===== config.mk =====
export PLATFORM = ihp-sg13g2
export DESIGN_NAME = pipeline_stage_regs_flat
export DESIGN_NICKNAME = d
export VERILOG_FILES = /design/src/rtl/pipe_pkg.sv /design/src/rtl/pipeline_stage_regs_if.sv /design/src/rtl/pipe_reg.sv /design/src/rtl/pipeline_stage_regs.sv /design/src/flat_wrapper.sv
export SDC_FILE = /design/constraint.sdc
export NUM_CORES = 1
export LEC_CHECK = 0
export ABC_CLOCK_PERIOD_IN_PS = 1200
export BUFFER_PORTS_ARGS = -buffer_cell sg13g2_buf_2
export CELL_PAD_IN_SITES_DETAIL_PLACEMENT = 1
export CELL_PAD_IN_SITES_GLOBAL_PLACEMENT = 1
export CORE_MARGIN = 24
export CORE_UTILIZATION = 40
export CTS_CLUSTER_DIAMETER = 150
export CTS_CLUSTER_SIZE = 8
export DETAILED_ROUTE_END_ITERATION = 10
export PLACE_DENSITY_LB_ADDON = 0.1
export SYNTH_ARGS = -nofsm -noshare
export SYNTH_HDL_FRONTEND = slang
export SYNTH_SLANG_ARGS = --single-unit
export TNS_END_PERCENT = 10

===== constraint.sdc =====
create_clock -name clk -period 1.2 [get_ports clk]
set_clock_uncertainty 0.05 [all_clocks]
set_input_delay 0.24 -clock clk [delete_from_list [all_inputs] [get_ports clk]]
set_output_delay 0.24 -clock clk [all_outputs]
set_load 0.02 [all_outputs]

===== src/rtl/pipe_pkg.sv =====
// Shared widths and bank layouts for the MIPS inter-stage registers.
// Each bank is a packed struct so one generic register can hold it whole.
package pipe_pkg;

  localparam int WORD_W  = 32;
  localparam int REG_W   = 5;
  localparam int IMM_W   = 16;
  localparam int ALUOP_W = 2;

  // Decode control carried into EX; all-zero is a bubble.
  typedef struct packed {
    logic               regWrite;
    logic               memToReg;
    logic               memRead;
    logic               memWrite;
    logic               regDst;
    logic               aluSrc;
    logic               branch;
    logic [ALUOP_W-1:0] aluOp;
  } idexCtrl_t;

  typedef struct packed {
    logic regWrite;
    logic memToReg;
    logic memRead;
    logic memWrite;
  } exmemCtrl_t;

  typedef struct packed {
    logic [WORD_W-1:0] instruction;
    logic [WORD_W-1:0] pc4;
  } ifidBank_t;

  typedef struct packed {
    idexCtrl_t         ctrl;
    logic [WORD_W-1:0] pc4;
    logic [WORD_W-1:0] readData1;
    logic [WORD_W-1:0] readData2;
    logic [IMM_W-1:0]  immediate;
    logic [REG_W-1:0]  rs;
    logic [REG_W-1:0]  rt;
    logic [REG_W-1:0]  rd;
  } idexBank_t;

  typedef struct packed {
    exmemCtrl_t        ctrl;
    logic [WORD_W-1:0] aluResult;
    logic [WORD_W-1:0] writeData;
    logic [REG_W-1:0]  destReg;
  } exmemBank_t;

endpackage


===== src/rtl/pipeline_stage_regs_if.sv =====
// Stage-side signals of the inter-stage register banks.
// The pipeline core drives through master; the register block uses slave.
interface pipeline_stage_regs_if;
  import pipe_pkg::*;

  logic [WORD_W-1:0]  if_instruction;
  logic [WORD_W-1:0]  if_pc4;
  logic               ifid_hold;
  logic [WORD_W-1:0]  ifid_instruction;
  logic [WORD_W-1:0]  ifid_pc4;

  logic               id_reg_write;
  logic               id_mem_to_reg;
  logic               id_mem_read;
  logic               id_mem_write;
  logic               id_reg_dst;
  logic               id_alu_src;
  logic               id_branch;
  logic [ALUOP_W-1:0] id_alu_op;
  logic [WORD_W-1:0]  id_pc4;
  logic [WORD_W-1:0]  id_read_data1;
  logic [WORD_W-1:0]  id_read_data2;
  logic [IMM_W-1:0]   id_immediate;
  logic [REG_W-1:0]   id_rs;
  logic [REG_W-1:0]   id_rt;
  logic [REG_W-1:0]   id_rd;

  logic               idex_reg_write;
  logic               idex_mem_to_reg;
  logic               idex_mem_read;
  logic               idex_mem_write;
  logic               idex_reg_dst;
  logic               idex_alu_src;
  logic               idex_branch;
  logic [ALUOP_W-1:0] idex_alu_op;
  logic [WORD_W-1:0]  idex_pc4;
  logic [WORD_W-1:0]  idex_read_data1;
  logic [WORD_W-1:0]  idex_read_data2;
  logic [IMM_W-1:0]   idex_immediate;
  logic [REG_W-1:0]   idex_rs;
  logic [REG_W-1:0]   idex_rt;
  logic [REG_W-1:0]   idex_rd;

  logic               ex_reg_write;
  logic               ex_mem_to_reg;
  logic               ex_mem_read;
  logic               ex_mem_write;
  logic [WORD_W-1:0]  ex_alu_result;
  logic [WORD_W-1:0]  ex_write_data;
  logic [REG_W-1:0]   ex_dest_reg;

  logic               exmem_reg_write;
  logic               exmem_mem_to_reg;
  logic               exmem_mem_read;
  logic               exmem_mem_write;
  logic [WORD_W-1:0]  exmem_alu_result;
  logic [WORD_W-1:0]  exmem_write_data;
  logic [REG_W-1:0]   exmem_dest_reg;

  modport master (
    output if_instruction, if_pc4, ifid_hold,
    output id_reg_write, id_mem_to_reg, id_mem_read, id_mem_write,
    output id_reg_dst, id_alu_src, id_branch, id_alu_op,
    output id_pc4, id_read_data1, id_read_data2, id_immediate,
    output id_rs, id_rt, id_rd,
    output ex_reg_write, ex_mem_to_reg, ex_mem_read, ex_mem_write,
    output ex_alu_result, ex_write_data, ex_dest_reg,
    input  ifid_instruction, ifid_pc4,
    input  idex_reg_write, idex_mem_to_reg, idex_mem_read, idex_mem_write,
    input  idex_reg_dst, idex_alu_src, idex_branch, idex_alu_op,
    input  idex_pc4, idex_read_data1, idex_read_data2, idex_immediate,
    input  idex_rs, idex_rt, idex_rd,
    input  exmem_reg_write, exmem_mem_to_reg, exmem_mem_read, exmem_mem_write,
    input  exmem_alu_result, exmem_write_data, exmem_dest_reg
  );

  modport slave (
    input  if_instruction, if_pc4, ifid_hold,
    input  id_reg_write, id_mem_to_reg, id_mem_read, id_mem_write,
    input  id_reg_dst, id_alu_src, id_branch, id_alu_op,
    input  id_pc4, id_read_data1, id_read_data2, id_immediate,
    input  id_rs, id_rt, id_rd,
    input  ex_reg_write, ex_mem_to_reg, ex_mem_read, ex_mem_write,
    input  ex_alu_result, ex_write_data, ex_dest_reg,
    output ifid_instruction, ifid_pc4,
    output idex_reg_write, idex_mem_to_reg, idex_mem_read, idex_mem_write,
    output idex_reg_dst, idex_alu_src, idex_branch, idex_alu_op,
    output idex_pc4, idex_read_data1, idex_read_data2, idex_immediate,
    output idex_rs, idex_rt, idex_rd,
    output exmem_reg_write, exmem_mem_to_reg, exmem_mem_read, exmem_mem_write,
    output exmem_alu_result, exmem_write_data, exmem_dest_reg
  );

endinterface


===== src/rtl/pipe_reg.sv =====
// Generic W-bit pipeline register: synchronous clear, load unless held.
module pipe_reg #(
  parameter int W = 32
) (
  input  logic         clk,
  input  logic         reset,
  input  logic         hold,
  input  logic [W-1:0] d,
  output logic [W-1:0] q
);

  // NOTE: sequential state uses non-blocking assignment so every bank samples
  // pre-edge values regardless of the order the simulator evaluates blocks.
  always_ff @(posedge clk) begin
    if (reset) begin
      q <= '0;
    end else if (!hold) begin
      q <= d;
    end
  end

endmodule


===== src/rtl/pipeline_stage_regs.sv =====
// IF/ID, ID/EX and EX/MEM register banks of the 5-stage MIPS pipeline.
// Only IF/ID can be held; bubbles arrive as zeroed id_* control.
module pipeline_stage_regs
  import pipe_pkg::*;
(
  input logic                  clk,
  input logic                  reset,
  pipeline_stage_regs_if.slave bus
);

  ifidBank_t  ifidD,  ifidQ;
  idexBank_t  idexD,  idexQ;
  exmemBank_t exmemD, exmemQ;

  assign ifidD.instruction = bus.if_instruction;
  assign ifidD.pc4         = bus.if_pc4;

  assign idexD.ctrl.regWrite = bus.id_reg_write;
  assign idexD.ctrl.memToReg = bus.id_mem_to_reg;
  assign idexD.ctrl.memRead  = bus.id_mem_read;
  assign idexD.ctrl.memWrite = bus.id_mem_write;
  assign idexD.ctrl.regDst   = bus.id_reg_dst;
  assign idexD.ctrl.aluSrc   = bus.id_alu_src;
  assign idexD.ctrl.branch   = bus.id_branch;
  assign idexD.ctrl.aluOp    = bus.id_alu_op;
  assign idexD.pc4           = bus.id_pc4;
  assign idexD.readData1     = bus.id_read_data1;
  assign idexD.readData2     = bus.id_read_data2;
  assign idexD.immediate     = bus.id_immediate;
  assign idexD.rs            = bus.id_rs;
  assign idexD.rt            = bus.id_rt;
  assign idexD.rd            = bus.id_rd;

  assign exmemD.ctrl.regWrite = bus.ex_reg_write;
  assign exmemD.ctrl.memToReg = bus.ex_mem_to_reg;
  assign exmemD.ctrl.memRead  = bus.ex_mem_read;
  assign exmemD.ctrl.memWrite = bus.ex_mem_write;
  assign exmemD.aluResult     = bus.ex_alu_result;
  assign exmemD.writeData     = bus.ex_write_data;
  assign exmemD.destReg       = bus.ex_dest_reg;

  pipe_reg #(.W($bits(ifidBank_t))) ifidReg (
    .clk   (clk),
    .reset (reset),
    .hold  (bus.ifid_hold),
    .d     (ifidD),
    .q     (ifidQ)
  );

  pipe_reg #(.W($bits(idexBank_t))) idexReg (
    .clk   (clk),
    .reset (reset),
    .hold  (1'b0),
    .d     (idexD),
    .q     (idexQ)
  );

  pipe_reg #(.W($bits(exmemBank_t))) exmemReg (
    .clk   (clk),
    .reset (reset),
    .hold  (1'b0),
    .d     (exmemD),
    .q     (exmemQ)
  );

  assign bus.ifid_instruction = ifidQ.instruction;
  assign bus.ifid_pc4         = ifidQ.pc4;

  assign bus.idex_reg_write  = idexQ.ctrl.regWrite;
  assign bus.idex_mem_to_reg = idexQ.ctrl.memToReg;
  assign bus.idex_mem_read   = idexQ.ctrl.memRead;
  assign bus.idex_mem_write  = idexQ.ctrl.memWrite;
  assign bus.idex_reg_dst    = idexQ.ctrl.regDst;
  assign bus.idex_alu_src    = idexQ.ctrl.aluSrc;
  assign bus.idex_branch     = idexQ.ctrl.branch;
  assign bus.idex_alu_op     = idexQ.ctrl.aluOp;
  assign bus.idex_pc4        = idexQ.pc4;
  assign bus.idex_read_data1 = idexQ.readData1;
  assign bus.idex_read_data2 = idexQ.readData2;
  assign bus.idex_immediate  = idexQ.immediate;
  assign bus.idex_rs         = idexQ.rs;
  assign bus.idex_rt         = idexQ.rt;
  assign bus.idex_rd         = idexQ.rd;

  assign bus.exmem_reg_write  = exmemQ.ctrl.regWrite;
  assign bus.exmem_mem_to_reg = exmemQ.ctrl.memToReg;
  assign bus.exmem_mem_read   = exmemQ.ctrl.memRead;
  assign bus.exmem_mem_write  = exmemQ.ctrl.memWrite;
  assign bus.exmem_alu_result = exmemQ.aluResult;
  assign bus.exmem_write_data = exmemQ.writeData;
  assign bus.exmem_dest_reg   = exmemQ.destReg;

endmodule


===== src/flat_wrapper.sv =====
// flat-port wrapper written by rule: the top's interface ports become plain ports
module pipeline_stage_regs_flat import pipe_pkg::*;
  (clk, reset, bus_if_instruction, bus_if_pc4, bus_ifid_hold, bus_id_reg_write, bus_id_mem_to_reg, bus_id_mem_read, bus_id_mem_write, bus_id_reg_dst, bus_id_alu_src, bus_id_branch, bus_id_alu_op, bus_id_pc4, bus_id_read_data1, bus_id_read_data2, bus_id_immediate, bus_id_rs, bus_id_rt, bus_id_rd, bus_ex_reg_write, bus_ex_mem_to_reg, bus_ex_mem_read, bus_ex_mem_write, bus_ex_alu_result, bus_ex_write_data, bus_ex_dest_reg, bus_ifid_instruction, bus_ifid_pc4, bus_idex_reg_write, bus_idex_mem_to_reg, bus_idex_mem_read, bus_idex_mem_write, bus_idex_reg_dst, bus_idex_alu_src, bus_idex_branch, bus_idex_alu_op, bus_idex_pc4, bus_idex_read_data1, bus_idex_read_data2, bus_idex_immediate, bus_idex_rs, bus_idex_rt, bus_idex_rd, bus_exmem_reg_write, bus_exmem_mem_to_reg, bus_exmem_mem_read, bus_exmem_mem_write, bus_exmem_alu_result, bus_exmem_write_data, bus_exmem_dest_reg);
  pipeline_stage_regs_if bus_i ();
  input logic clk;
  input logic reset;
  input wire logic [$bits(bus_i.if_instruction)-1:0] bus_if_instruction;
  input wire logic [$bits(bus_i.if_pc4)-1:0] bus_if_pc4;
  input wire logic [$bits(bus_i.ifid_hold)-1:0] bus_ifid_hold;
  input wire logic [$bits(bus_i.id_reg_write)-1:0] bus_id_reg_write;
  input wire logic [$bits(bus_i.id_mem_to_reg)-1:0] bus_id_mem_to_reg;
  input wire logic [$bits(bus_i.id_mem_read)-1:0] bus_id_mem_read;
  input wire logic [$bits(bus_i.id_mem_write)-1:0] bus_id_mem_write;
  input wire logic [$bits(bus_i.id_reg_dst)-1:0] bus_id_reg_dst;
  input wire logic [$bits(bus_i.id_alu_src)-1:0] bus_id_alu_src;
  input wire logic [$bits(bus_i.id_branch)-1:0] bus_id_branch;
  input wire logic [$bits(bus_i.id_alu_op)-1:0] bus_id_alu_op;
  input wire logic [$bits(bus_i.id_pc4)-1:0] bus_id_pc4;
  input wire logic [$bits(bus_i.id_read_data1)-1:0] bus_id_read_data1;
  input wire logic [$bits(bus_i.id_read_data2)-1:0] bus_id_read_data2;
  input wire logic [$bits(bus_i.id_immediate)-1:0] bus_id_immediate;
  input wire logic [$bits(bus_i.id_rs)-1:0] bus_id_rs;
  input wire logic [$bits(bus_i.id_rt)-1:0] bus_id_rt;
  input wire logic [$bits(bus_i.id_rd)-1:0] bus_id_rd;
  input wire logic [$bits(bus_i.ex_reg_write)-1:0] bus_ex_reg_write;
  input wire logic [$bits(bus_i.ex_mem_to_reg)-1:0] bus_ex_mem_to_reg;
  input wire logic [$bits(bus_i.ex_mem_read)-1:0] bus_ex_mem_read;
  input wire logic [$bits(bus_i.ex_mem_write)-1:0] bus_ex_mem_write;
  input wire logic [$bits(bus_i.ex_alu_result)-1:0] bus_ex_alu_result;
  input wire logic [$bits(bus_i.ex_write_data)-1:0] bus_ex_write_data;
  input wire logic [$bits(bus_i.ex_dest_reg)-1:0] bus_ex_dest_reg;
  output wire logic [$bits(bus_i.ifid_instruction)-1:0] bus_ifid_instruction;
  output wire logic [$bits(bus_i.ifid_pc4)-1:0] bus_ifid_pc4;
  output wire logic [$bits(bus_i.idex_reg_write)-1:0] bus_idex_reg_write;
  output wire logic [$bits(bus_i.idex_mem_to_reg)-1:0] bus_idex_mem_to_reg;
  output wire logic [$bits(bus_i.idex_mem_read)-1:0] bus_idex_mem_read;
  output wire logic [$bits(bus_i.idex_mem_write)-1:0] bus_idex_mem_write;
  output wire logic [$bits(bus_i.idex_reg_dst)-1:0] bus_idex_reg_dst;
  output wire logic [$bits(bus_i.idex_alu_src)-1:0] bus_idex_alu_src;
  output wire logic [$bits(bus_i.idex_branch)-1:0] bus_idex_branch;
  output wire logic [$bits(bus_i.idex_alu_op)-1:0] bus_idex_alu_op;
  output wire logic [$bits(bus_i.idex_pc4)-1:0] bus_idex_pc4;
  output wire logic [$bits(bus_i.idex_read_data1)-1:0] bus_idex_read_data1;
  output wire logic [$bits(bus_i.idex_read_data2)-1:0] bus_idex_read_data2;
  output wire logic [$bits(bus_i.idex_immediate)-1:0] bus_idex_immediate;
  output wire logic [$bits(bus_i.idex_rs)-1:0] bus_idex_rs;
  output wire logic [$bits(bus_i.idex_rt)-1:0] bus_idex_rt;
  output wire logic [$bits(bus_i.idex_rd)-1:0] bus_idex_rd;
  output wire logic [$bits(bus_i.exmem_reg_write)-1:0] bus_exmem_reg_write;
  output wire logic [$bits(bus_i.exmem_mem_to_reg)-1:0] bus_exmem_mem_to_reg;
  output wire logic [$bits(bus_i.exmem_mem_read)-1:0] bus_exmem_mem_read;
  output wire logic [$bits(bus_i.exmem_mem_write)-1:0] bus_exmem_mem_write;
  output wire logic [$bits(bus_i.exmem_alu_result)-1:0] bus_exmem_alu_result;
  output wire logic [$bits(bus_i.exmem_write_data)-1:0] bus_exmem_write_data;
  output wire logic [$bits(bus_i.exmem_dest_reg)-1:0] bus_exmem_dest_reg;
  assign bus_i.if_instruction = bus_if_instruction;
  assign bus_i.if_pc4 = bus_if_pc4;
  assign bus_i.ifid_hold = bus_ifid_hold;
  assign bus_i.id_reg_write = bus_id_reg_write;
  assign bus_i.id_mem_to_reg = bus_id_mem_to_reg;
  assign bus_i.id_mem_read = bus_id_mem_read;
  assign bus_i.id_mem_write = bus_id_mem_write;
  assign bus_i.id_reg_dst = bus_id_reg_dst;
  assign bus_i.id_alu_src = bus_id_alu_src;
  assign bus_i.id_branch = bus_id_branch;
  assign bus_i.id_alu_op = bus_id_alu_op;
  assign bus_i.id_pc4 = bus_id_pc4;
  assign bus_i.id_read_data1 = bus_id_read_data1;
  assign bus_i.id_read_data2 = bus_id_read_data2;
  assign bus_i.id_immediate = bus_id_immediate;
  assign bus_i.id_rs = bus_id_rs;
  assign bus_i.id_rt = bus_id_rt;
  assign bus_i.id_rd = bus_id_rd;
  assign bus_i.ex_reg_write = bus_ex_reg_write;
  assign bus_i.ex_mem_to_reg = bus_ex_mem_to_reg;
  assign bus_i.ex_mem_read = bus_ex_mem_read;
  assign bus_i.ex_mem_write = bus_ex_mem_write;
  assign bus_i.ex_alu_result = bus_ex_alu_result;
  assign bus_i.ex_write_data = bus_ex_write_data;
  assign bus_i.ex_dest_reg = bus_ex_dest_reg;
  assign bus_ifid_instruction = bus_i.ifid_instruction;
  assign bus_ifid_pc4 = bus_i.ifid_pc4;
  assign bus_idex_reg_write = bus_i.idex_reg_write;
  assign bus_idex_mem_to_reg = bus_i.idex_mem_to_reg;
  assign bus_idex_mem_read = bus_i.idex_mem_read;
  assign bus_idex_mem_write = bus_i.idex_mem_write;
  assign bus_idex_reg_dst = bus_i.idex_reg_dst;
  assign bus_idex_alu_src = bus_i.idex_alu_src;
  assign bus_idex_branch = bus_i.idex_branch;
  assign bus_idex_alu_op = bus_i.idex_alu_op;
  assign bus_idex_pc4 = bus_i.idex_pc4;
  assign bus_idex_read_data1 = bus_i.idex_read_data1;
  assign bus_idex_read_data2 = bus_i.idex_read_data2;
  assign bus_idex_immediate = bus_i.idex_immediate;
  assign bus_idex_rs = bus_i.idex_rs;
  assign bus_idex_rt = bus_i.idex_rt;
  assign bus_idex_rd = bus_i.idex_rd;
  assign bus_exmem_reg_write = bus_i.exmem_reg_write;
  assign bus_exmem_mem_to_reg = bus_i.exmem_mem_to_reg;
  assign bus_exmem_mem_read = bus_i.exmem_mem_read;
  assign bus_exmem_mem_write = bus_i.exmem_mem_write;
  assign bus_exmem_alu_result = bus_i.exmem_alu_result;
  assign bus_exmem_write_data = bus_i.exmem_write_data;
  assign bus_exmem_dest_reg = bus_i.exmem_dest_reg;
  pipeline_stage_regs u_core (.clk(clk), .reset(reset), .bus(bus_i));
endmodule

== Word-level counts from Yosys, hierarchy flattened ==
Index checks and enable logic that the tools add are counted.

* Flip-flop bits (word level): 273
* Bits in latches: 0
* RAM bits: 0
* ROM bits: 0
* Input port bits: 276
* Output and inout bits: 273
* Logic and storage cells: 3
* Memories kept: 0

* $add $sub $neg: 0
* $mul: 0
* Divide/modulo/power cells: 0
* $lt $le $gt $ge: 0
* Eq/ne operators: 0
* Shift operators: 0
* Mux-type cells: 0
* Bitwise operators: 0
* Reductions and logical operators: 0

== Logic depth before layout (Yosys ltp) ==
Gate-level depths: netlist (run 1).

* Word-level depth: 0
* Depth in mapped cells: 4
* Mapped depth without buffers: 2

== Cells and area by module ==
From an unflattened synthesis (run 1), not the netlist that was laid out.

* Cells, all modules: 1187
* Area total of the unflattened synthesis: 23852.1 µm²

{| class="wikitable"
|+ By module, submodules not included
! module !! instances !! cells each !! area each (µm²) !! sequential area each (µm²)
|-
| pipe_reg at u_core.idexReg || 1 || 591 || 11842.6 || 6662.5
|-
| pipe_reg at u_core.exmemReg || 1 || 317 || 6395.8 || 3576.2
|-
| pipe_reg at u_core.ifidReg || 1 || 278 || 5606.5 || 3135.3
|-
| pipeline_stage_regs || 1 || 1 || 7.3 || 0.0
|}

== Worst setup path after synthesis (run 1) ==
No wires, ideal clock.

* Path kind: input to register
* Start: input bus_ifid_hold
* End: register u_core.ifidReg.q[57]
* Setup time: 0.121 ns
* Arrival time: 0.544 ns
* Data required time: 1.029 ns
* Slack: 0.486 ns
* Stages on the path: 4
* Buffers on the path: 2
* Cells stage by stage: buf_16 > buf_16 > nand2b_1 > a21oi_2

{| class="wikitable"
|+ RTL lines
! what !! RTL line !! RTL
|-
| from (decl) || flat_wrapper.sv:9 || <nowiki>input wire logic [$bits(bus_i.ifid_hold)-1:0] bus_ifid_hold;</nowiki>
|-
| to (signal assigned) || pipe_reg.sv:16 || <nowiki>q <= '0;</nowiki>
|-
| to (signal assigned) || pipe_reg.sv:18 || <nowiki>q <= d;</nowiki>
|-
| to (decl) || pipe_reg.sv:9 || <nowiki>output logic [W-1:0] q</nowiki>
|}

== Worst setup path in the final report (run 1) ==
* Start: register u_core.ifidReg.q[0]
* End: output bus_ifid_pc4[0]

{| class="wikitable"
|+ RTL lines
! what !! RTL line !! RTL
|-
| to (decl) || flat_wrapper.sv:33 || <nowiki>output wire logic [$bits(bus_i.ifid_pc4)-1:0] bus_ifid_pc4;</nowiki>
|}

No word-level cell between the ends.

==> metrics.txt, run 1 <==
WS Path Type flop to primary output; Cell variety after synth 9; Worst setup EP type primary output; Layout Nets 1971; DP Worst Slack about 92 ps; Total Power 22.9 mW; maxcap violations 0; critical path, cell by cell buf_2; critical path required time between 900 and 1000 ps; Hold Fails Final Rpt 0; Crit Path Max Fanout 2; first-pass GRT wire length 72600 um; drt wl/cell around 34 um; RSZ-0062 raised after global routing false; outcome complete, no violations; sequential cell area fraction in the yosys report approximately 72%; DRT Pass-1 Iters 4; vias in the first global route 7956; crit path DAT 620 ps; final WL 57400 um; kind of cell adding the most delay to the critical path flip-flops; YS warnings 1; CP peak stage delay ~180 ps; R2R Path End u_core.ifidReg.q[11]$_SDFFE_PP0N_; final core occ between 60% and 70%; Metal3 routed WL about 25000 um; Via Count about 7700; last element of the critical path bus_ifid_pc4[0]; io pins about 550; GRT Util Overall roughly a tenth; minimum clock period 908 ps; post-CTS sizing 0; max-fanout violation count 0; CTS Buffer Depth 3; hold path cells 2; initial drt markers ~340; Metal2 wire length about 32000 um; fraction of layout cells with a size suffix above 1 about two fifths; largest net degree at the start of global routing 9; CTS Sinks between 200 and 300; part of the power in registers 56.2%; Critical Path Start u_core.ifidReg.q[0]$_SDFFE_PP0N_; P_sw approximately 3.8 mW; cell area power density 814 nW/um^2; Reg2Reg Depth 2; remaining antenna violation count 0; GP Congestion approximately 0.64; Final WS setup 292 ps; TritonCTS buffer count 44; Buf/Inv on CP 1; CTS tree built; # DRC 0; die height ~260 um; Port Buf Inserts 548; sw frac 16.5%; core area approximately 45000 sq um; Gate power share 7.9%; power share of the clock group a little over a third; Static Leak approximately 1100 nW; Worst setup SP type flop; endpoints failing setup 0; Fin Setup TNS 0 ps; maximum vdd ir drop 12.3 mV; effective utilization at floorplan about 41%; P_int about 19 mW; GRT overflow 0; Tapcell Cnt 0; critical path's slowest cell dfrbpq_1; Routed Metal4 length 672 um; Skew-Pair Late Insertion Delay approximately 310 ps; Horiz. Die Dim around 260 um; fin. max-slew vios 0; worst min path class input pin to flop; Row Count 56; Root Driver buf_8; Slew headroom 89.6%; average size of a mapped cell about 26 sq um; actual slew at the worst max-slew pin about 260 ps; diode count 0; Post-DP HPWL ~46000 um; Mapped Area ~18000 sq um; DR vias/cell 4.54; Area Overhead vs Synth 52.4%; post-synthesis cell count 720; Achievable Freq between 1000 and 1500 MHz; Reg-to-Reg Start u_core.ifidReg.q[11]$_SDFFE_PP0N_; antenna violations before repair 0; register bit total from synthesis between 200 and 300; Critical Path Stages 1; clock slew at reported path FFs 30 ps; H-tree depth 3; Die ar. 69200 sq um; final cycle utilization of the critical path approximately three quarters; flop2flop setup slack around 680 ps
==> flip-flops by register name, indices dropped and copies added, names as in the netlist <==
| register | cells |
|---|---|
| u_core.idexReg.q | 136 |
| u_core.exmemReg.q | 73 |
| u_core.ifidReg.q | 64 |
==> Yosys cell counts, drive strengths merged <==
library cell / count / area, sq um
a21oi: 64 / 885
buf: 45 / 1280
dfrbpq: 273 / 13400
nand2: 64 / 464
nand2b: 64 / 581
nor2b: 209 / 1900
tiehi: 1 / 7.26
==> power by group through the flow <==
stage | Combinational [mW] | Sequential (mW) | Clock [mW]
6_report | 1.81 | 12.9 | 8.25
5_1_grt | 1.95 | 12.9 | 8.69
4_1_cts | 1.63 | 12.9 | 8.33
3_5_place_dp | 1.62 | 13.0 | 0
3_3_place_gp | 1.59 | 13.0 | 0
2_1_floorplan | 0.647 | 13.2 | 0
==> cell type report <==
type,instances,area [sq um]
clock buffers,50,2070
clock inverters,1,5.44
fillers,2768,17200
multi-input cells,401,3830
flip-flops and latches,273,13400
tie cells,273,1980
repair buffers,702,6920
==> how the worst min path moves through the flow <==
stage | start | to
after floorplan | u_core.ifidReg.q[63]$_SDFFE_PP0N_ | u_core.ifidReg.q[63]$_SDFFE_PP0N_
after global placement | u_core.ifidReg.q[63]$_SDFFE_PP0N_ | u_core.ifidReg.q[63]$_SDFFE_PP0N_
after detailed placement | u_core.ifidReg.q[48]$_SDFFE_PP0N_ | u_core.ifidReg.q[48]$_SDFFE_PP0N_
after CTS | bus_id_read_data2[21] | u_core.idexReg.q[52]$_SDFF_PP0_
after global routing | bus_id_pc4[8] | u_core.idexReg.q[103]$_SDFF_PP0_
final | bus_ex_alu_result[30] | u_core.exmemReg.q[67]$_SDFF_PP0_
==> metal layers <==
metal,track usage [%],vias to the layer above,part of all wire [%]
Metal5,0,-,0
Metal4,0,0,1.2
Metal3,15.7,65,43
Metal2,24.9,3488,56
Metal1,-,4167,-
==> kinds of logic after synthesis <==
family | Yosys count | synth area share [%]
other | 1 | 0.0393
buffers and inverters | 45 | 6.92
AOI/OAI and AO/OA | 64 | 4.79
and+or+nand+nor | 337 | 15.9
DFF | 273 | 72.3
==> repair_timing <==
action / 4_1_cts / 5_1_grt
hold buffers: 4 / 71
hold endpoints to repair: 4 / 71
setup buffers: 0 / 0
==> cell usage in the layout, fill, tap and decap left out, types with 41 or more instances in the layout <==
cell | Yosys | final
dlygate4sd3_1 | 0 | 75
tiehi | 1 | 273
buf_1 | 0 | 59
dfrbpq_1 | 273 | 273
buf_16 | 10 | 41
buf_2 | 0 | 557
nor2b_1 | 209 | 209
nand2b_1 | 64 | 64
nand2_1 | 64 | 64
a21oi_2 | 56 | 56
==> stage by stage <==
stage               hold slack (ps)  instance area, sq um  std cells
CTS                           0.137                 27000       1629
floorplan                       276                 20500        992
global route                  -17.5                 28200       1700
detailed placement              243                 24900       1574
finish                         32.2                 28200       1700
global placement                231                 24900       1574
Note: power is estimated with default switching activity, not from simulation.
==> inputs of run 2 (changes only) <==
--- a/config.mk
+++ b/config.mk
@@ -5,12 +5,12 @@
 export SDC_FILE = /design/constraint.sdc
 export NUM_CORES = 1
 export LEC_CHECK = 0
-export ABC_CLOCK_PERIOD_IN_PS = 1200
+export ABC_CLOCK_PERIOD_IN_PS = 800
 export BUFFER_PORTS_ARGS = -buffer_cell sg13g2_buf_2
 export CELL_PAD_IN_SITES_DETAIL_PLACEMENT = 1
 export CELL_PAD_IN_SITES_GLOBAL_PLACEMENT = 1
 export CORE_MARGIN = 24
-export CORE_UTILIZATION = 40
+export CORE_UTILIZATION = 34
 export CTS_CLUSTER_DIAMETER = 150
 export CTS_CLUSTER_SIZE = 8
 export DETAILED_ROUTE_END_ITERATION = 10
==> constraint.sdc (replaced) <==
create_clock -name clk -period 0.8 [get_ports clk]
set_clock_uncertainty 0.05 [all_clocks]
set_input_delay 0.16 -clock clk [delete_from_list [all_inputs] [get_ports clk]]
set_output_delay 0.16 -clock clk [all_outputs]
set_load 0.02 [all_outputs]
==> run 2 against run 1 <==
  * The flow now finishes with violations (negative setup slack)
  * Cell count rose by 13%
  * Setup slack worse by 330 ps
  * First-iteration DRC count is 61% higher
  * Non-clock buffer count rose by 222
  * Sequential power grew 53%
==> metrics.txt, run 2 (synthesized netlist as in run 1, its figures left out) <==
outcome finished with violations (was complete, no violations); failing checks negative setup slack; Die ar. 79100 sq um (was 69200 sq um); part of the power in registers 53.3% (was 56.2%); crit path DAT 630 ps (was 620 ps); Tapcell Cnt 0 (unchanged); RSZ-0062 raised after global routing true (was false); kind of cell adding the most delay to the critical path flip-flops (unchanged); Root Driver buf_8 (unchanged); max-fanout violation count 0 (unchanged); endpoints failing setup 12 (was 0); Slew headroom 92.5% (was 89.6%); antenna violations before repair 0 (unchanged); diode count 0 (unchanged); sw frac 17.6% (was 16.5%); critical path required time 590 ps (was 910 ps); final WL 74600 um (was 57400 um); cell area power density 1020 nW/um^2 (was 814 nW/um^2); GRT Util Overall 11.3% (was 9.91%); clock slew at reported path FFs 30 ps (about the same); DRT Pass-1 Iters 4 (unchanged); Filler Cell Count 2927 (was 2768); Skew-Pair Late Insertion Delay 300 ps (was 310 ps); maxcap violations 0 (unchanged); vias in the first global route 10200 (was 7956); Metal3 routed WL 28800 um (was 24500 um); Worst setup SP type flop (unchanged); Gate power share 12.3% (was 7.9%); CP peak stage delay 200 ps (was 180 ps); biggest regs u_core.idexReg.q (136), u_core.exmemReg.q (73), u_core.ifidReg.q (64) (unchanged); Routed Metal4 length 1380 um (was 672 um); max reg flops 136 (unchanged); Metal2 wire length 44400 um (was 32100 um); DR vias/cell 4.86 (was 4.54); effective utilization at floorplan 34.4% (was 40.7%); Placed Area 25500 sq um (was 24900 sq um); GRT overflow 0 (unchanged); Buf/Inv on CP 1 (unchanged); Port Buf Inserts 548 (unchanged); Area Overhead vs Synth 95.9% (was 52.4%); first-pass GRT wire length 97200 um (was 72600 um); WS Path Type flop to primary output (unchanged); Placed Cells incl. Taps 1584 (was 1574); Crit Path Max Fanout 1 (was 2); worst min path class input pin to flop (unchanged); Non-Filler Instances 1922 (was 1700); Static Leak 1370 nW (was 1150 nW); minimum clock period 835 ps; actual slew at the worst max-slew pin 187 ps (was 261 ps); P_int 30.5 mW (was 19.2 mW); initial drt markers 544 (was 338); design area 36200 sq um (was 28200 sq um); commonest non-fill, non-tap cell in the layout buf_2 (unchanged); core area 53700 sq um (was 45400 sq um); Row Count 61 (was 56); GP Congestion 0.613 (was 0.641); Horiz. Die Dim 281 um (was 263 um); Hold Fails Final Rpt 0 (unchanged); CTS tree built (unchanged); Worst setup EP type primary output (unchanged); multi-input logic area 3830 sq um (unchanged); most frequent cells in the layout buf_2 (305), buf_8 (298), dlygate4sd3_1 (273), tiehi (273), dfrbpq_2 (214) (was buf_2 (557), dfrbpq_1 (273), tiehi (273)); Achievable Freq roughly 1200 MHz; Via Count 9335 (was 7720); H-tree depth 3 (unchanged); power share of the clock group 34.3% (was 35.9%); Register Area 13800 sq um (was 13400 sq um); critical path, cell by cell buf_2 (unchanged); CTS Sinks 273 (unchanged); remaining antenna violation count 0 (unchanged); Layout Nets 2193 (was 1971); critical path's slowest cell dfrbpq_1 (unchanged); die height 281 um (was 263 um); TritonCTS buffer count 44 (unchanged); largest reg by FF count u_core.idexReg.q (unchanged); fraction of layout cells with a size suffix above 1 47.9% (was 39.6%); P_sw 6.51 mW (was 3.78 mW); CTS Buffer Depth 3 (unchanged); largest net degree at the start of global routing 9 (unchanged); final cycle utilization of the critical path 104%; maximum vdd ir drop 21.2 mV (was 12.3 mV); # DRC 0 (unchanged); drt wl/cell 38.8 um (was 33.7 um); Final WS setup -35.1 ps (was 292 ps); fin. max-slew vios 0 (unchanged); Post-DP HPWL 45700 um (was 45800 um); io pins 549 (unchanged)
[run 2: cell types whose count changed in the layout (fill, tap and decap cells not counted), sizes merged]
cell | before | now
buf | 677 | 701
dlygate4sd3 | 75 | 273
[run 2: area by class of cell]
| type | count | share of cell area [%] |
|---|---|---|
| Clock buffer | 50 | 5.72 |
| Timing Repair Buffer | 924 | 40.2 |
| Multi-Input combinational cell | 401 | 10.6 |
| Tie cell | 273 | 5.47 |
| Clock inverter | 1 | 0.0150 |
| Sequential cell | 273 | 38.0 |
[run 2: metal layers]
metal / part of all wire [%] / up-vias / global-route usage [%]
Metal5: 0 / - / 0
Metal4: 1.8 / 0 / 0.288
Metal3: 39 / 129 / 16.0
Metal2: 59 / 4586 / 30.4
Metal1: - / 4620 / -
[run 2: power by group through the flow]
stage / Clock, mW / Sequential [mW] / Combinational, mW
floorplan: 0 / 19.8 / 0.971
global placement: 0 / 19.4 / 2.55
detailed placement: 0 / 19.5 / 2.58
CTS: 12.6 / 19.5 / 4.20
global route: 13.3 / 19.7 / 4.79
finish: 12.7 / 19.7 / 4.56
[run 2: timing repair]
item / in CTS / in global routing
pin swaps: 0 / 0
setup buffers: 13 / 1
hold buffers: 273 / 0
gates resized for setup: 379 / 167
hold endpoints to repair: 273 / 0
setup endpoints to repair: 273 / 273
[run 2: path summary, 6_finish.rpt]
| check | startpoint | endpoint | slack, ps | depth (start not counted) |
|---|---|---|---|---|
| max | u_core.idexReg.q[7]$_SDFF_PP0_ | bus_idex_rt[2] | -40 | 1 |
| min | reset | u_core.idexReg.q[72]$_SDFF_PP0_ | 100 | 3 |
| max reg2reg | u_core.ifidReg.q[4]$_SDFFE_PP0N_ | u_core.ifidReg.q[4]$_SDFFE_PP0N_ | 210 | 3 |
| min reg2reg | u_core.ifidReg.q[56]$_SDFFE_PP0N_ | u_core.ifidReg.q[56]$_SDFFE_PP0N_ | 260 | 2 |
[run 2: metrics by stage]
stage / power (mW) / setup TNS (ps) / hold WS [ps] / utilization (%) / worst slack (ps)
after global placement: 22.0 / -1440 / 231 / 47.4 / -46.5
after floorplan: 20.8 / 0 / 199 / - / 166
final: 37.0 / -110 / 97.2 / 67.5 / -35.1
after detailed placement: 22.0 / -4270 / 237 / 47.4 / -182
after CTS: 36.4 / -4410 / 74.7 / 65.9 / -35.8
after global routing: 37.8 / -10900 / 84.8 / 67.5 / -89.5
[run 2: tightest hold or removal path, cell delays in order]
cell and delay, ps:
buf_2 120, buf_8 110, nor2b_1 30
==> inputs of run 3 (changes only) <==
--- a/config.mk
+++ b/config.mk
@@ -6,7 +6,7 @@
 export NUM_CORES = 1
 export LEC_CHECK = 0
 export ABC_CLOCK_PERIOD_IN_PS = 800
-export BUFFER_PORTS_ARGS = -buffer_cell sg13g2_buf_2
+export BUFFER_PORTS_ARGS = -buffer_cell sg13g2_buf_4
 export CELL_PAD_IN_SITES_DETAIL_PLACEMENT = 1
 export CELL_PAD_IN_SITES_GLOBAL_PLACEMENT = 1
 export CORE_MARGIN = 24
==> constraint.sdc (replaced) <==
create_clock -name clk -period 0.8 [get_ports clk]
set_clock_uncertainty 0.05 [all_clocks]
set_input_delay 0.16 -clock clk [delete_from_list [all_inputs] [get_ports clk]]
set_output_delay 0.16 -clock clk [all_outputs]
set_load 0.1 [all_outputs]
==> run 3 against run 2 <==
  * The run still ends with negative setup slack unresolved
  * Clock-buffer cell count did not move
  * Hold slack got worse by 24 ps
  * Global-route usage grew 1.1 points
  * Setup slack lost 23 ps
  * Register-to-register slack lost 120 ps
  * First-iteration DRC count up 28%
  * Critical path type unchanged
  * Largest cell class unchanged
==> metrics.txt, run 3 (synthesized netlist as in run 1, its figures left out) <==
outcome finished with violations (unchanged); failing checks negative setup slack (unchanged); Worst setup SP type flop (unchanged); kind of cell adding the most delay to the critical path flip-flops (unchanged); most frequent cells in the layout buf_4 (292), dlygate4sd3_1 (273), tiehi (273) (was buf_2 (305), buf_8 (298), dlygate4sd3_1 (273), tiehi (273), dfrbpq_2 (214)); core area 53700 sq um (unchanged); Horiz. Die Dim 281 um (unchanged); Area Overhead vs Synth 116% (was 95.9%); fraction of layout cells with a size suffix above 1 49.4% (was 47.9%); maximum vdd ir drop 15.8 mV (was 21.2 mV); DR vias/cell 5.16 (was 4.86); Post-DP HPWL 47400 um (was 45700 um); TritonCTS buffer count 44 (unchanged); # DRC 0 (unchanged); Root Driver buf_8 (unchanged); antenna violations before repair 1 (was 0); crit path DAT 650 ps (was 630 ps); max reg flops 136 (unchanged); WS Path Type flop to primary output (unchanged); maxcap violations 0 (unchanged); Filler Cell Count 2643 (was 2927); DP Worst Slack -21.0 ps (was -182 ps); Port Buf Inserts 548 (unchanged); Tapcell Cnt 0 (unchanged); Buf/Inv on CP 1 (unchanged); DRT Pass-1 Iters 4 (unchanged); Achievable Freq 1170 MHz (was 1200 MHz); largest net degree at the start of global routing 9 (unchanged); Row Count 61 (unchanged); critical path required time 590 ps (about the same); CP peak stage delay 230 ps (was 200 ps); endpoints failing setup 272 (was 12); fin. max-slew vios 0 (unchanged); diode count 0 (unchanged); critical path's slowest cell dfrbpq_2 (was dfrbpq_1); Layout Nets 2192 (was 2193); RSZ-0062 raised after global routing true (unchanged); initial drt markers 694 (was 544); CTS tree built (unchanged); final cycle utilization of the critical path 107% (was 104%); remaining antenna violation count 0 (unchanged); Worst setup EP type primary output (unchanged); H-tree depth 3 (unchanged); Skew-Pair Late Insertion Delay 300 ps (about the same); GP Congestion 0.610 (was 0.613); Die ar. 79100 sq um (unchanged); Total Power 40.1 mW (was 37.0 mW); final WL 85600 um (was 74600 um); max-fanout violation count 0 (unchanged); vias in the first global route 10600 (was 10200); largest reg by FF count u_core.idexReg.q (unchanged); Static Leak 1250 nW (was 1370 nW); Crit Path Max Fanout 1 (unchanged); GRT overflow 0 (unchanged); clock slew at reported path FFs 30 ps (about the same); first-pass GRT wire length 105000 um (was 97200 um); CTS Sinks 273 (unchanged); io pins 549 (unchanged); Hold Fails Final Rpt 0 (unchanged); die height 281 um (unchanged); drt wl/cell 44.6 um (was 38.8 um); actual slew at the worst max-slew pin 181 ps (was 187 ps); Final WS setup -57.9 ps (was -35.1 ps); commonest non-fill, non-tap cell in the layout buf_4 (was buf_2); GRT Util Overall 12.4% (was 11.3%); cell area power density 1010 nW/um^2 (was 1020 nW/um^2); worst min path class input pin to flop (unchanged); critical path, cell by cell buf_16 (was buf_2); effective utilization at floorplan 34.4% (unchanged); Via Count 9907 (was 9335); biggest regs u_core.idexReg.q (136), u_core.exmemReg.q (73), u_core.ifidReg.q (64) (unchanged); CTS Buffer Depth 3 (unchanged); Slew headroom 92.8% (was 92.5%); minimum clock period 858 ps (was 835 ps)
-- run 3: cell count changes in the layout (fill, tap and decap cells not counted) --
| cell | previous run | this run |
|---|---|---|
| buf_2 | 305 | 9 |
| buf_4 | 5 | 292 |
| buf_16 | 43 | 126 |
| buf_8 | 298 | 231 |
| dfrbpq_1 | 59 | 38 |
| dfrbpq_2 | 214 | 235 |
| buf_1 | 50 | 42 |
-- run 3: metal layers --
layer / wire length (um) / track usage, % / part of all wire (%) / vias up
Metal3: 32600 / 17.5 / 38 / 215
Metal2: 50900 / 33.4 / 59 / 5079
Metal5: 48 / 0 / 0.056 / -
Metal1: - / - / - / 4609
Metal4: 2040 / 0.133 / 2.4 / 4
-- run 3: cell type report --
class | instances | area [sq um] | area share, %
clock inverters | 1 | 5.44 | 0.0137
flip-flops and latches | 273 | 13800 | 34.6
repair buffers | 923 | 18200 | 45.6
multi-input cells | 401 | 3830 | 9.60
clock buffers | 50 | 2070 | 5.20
tie cells | 273 | 1980 | 4.97
-- run 3: path summary, 6_finish.rpt --
| kind | startpoint | to | slack (ps) | depth (start not counted) |
|---|---|---|---|---|
| worst min register to register | u_core.ifidReg.q[3]$_SDFFE_PP0N_ | u_core.ifidReg.q[3]$_SDFFE_PP0N_ | 260 | 2 |
| worst max-delay path | u_core.idexReg.q[36]$_SDFF_PP0_ | bus_idex_read_data2[5] | -60 | 1 |
| worst min-delay path | reset | u_core.exmemReg.q[2]$_SDFF_PP0_ | 70 | 3 |
| worst max register to register | u_core.ifidReg.q[9]$_SDFFE_PP0N_ | u_core.ifidReg.q[9]$_SDFFE_PP0N_ | 90 | 3 |
-- run 3: power by group --
group          internal (mW)  switching [mW]  total (mW)
combinational           3.61            3.89        7.50
sequential              19.4           0.417        19.8
clock                   8.25            4.52        12.8
total                   31.3            8.83        40.1
-- run 3: per-stage QoR --
step	cells	hold slack, ps	instance area [sq um]	utilization, %	TNS, ps
floorplan	992	199	20500	-	-462
global placement	1573	235	28400	53.0	0
detailed placement	1573	244	28400	53.0	-21.0
CTS	1917	48.3	38800	72.2	-13620
global route	1921	46.5	39900	74.3	-21050
finish	1921	73.1	39900	74.3	-5400
-- run 3: timing repair --
action                                  in CTS  in global routing
resized for setup                          409                177
cloned                                       0                  0
setup buffers                               20                  4
endpoints found under the setup margin     273                273
hold endpoints to repair                   273                  0
hold buffers                               273                  0
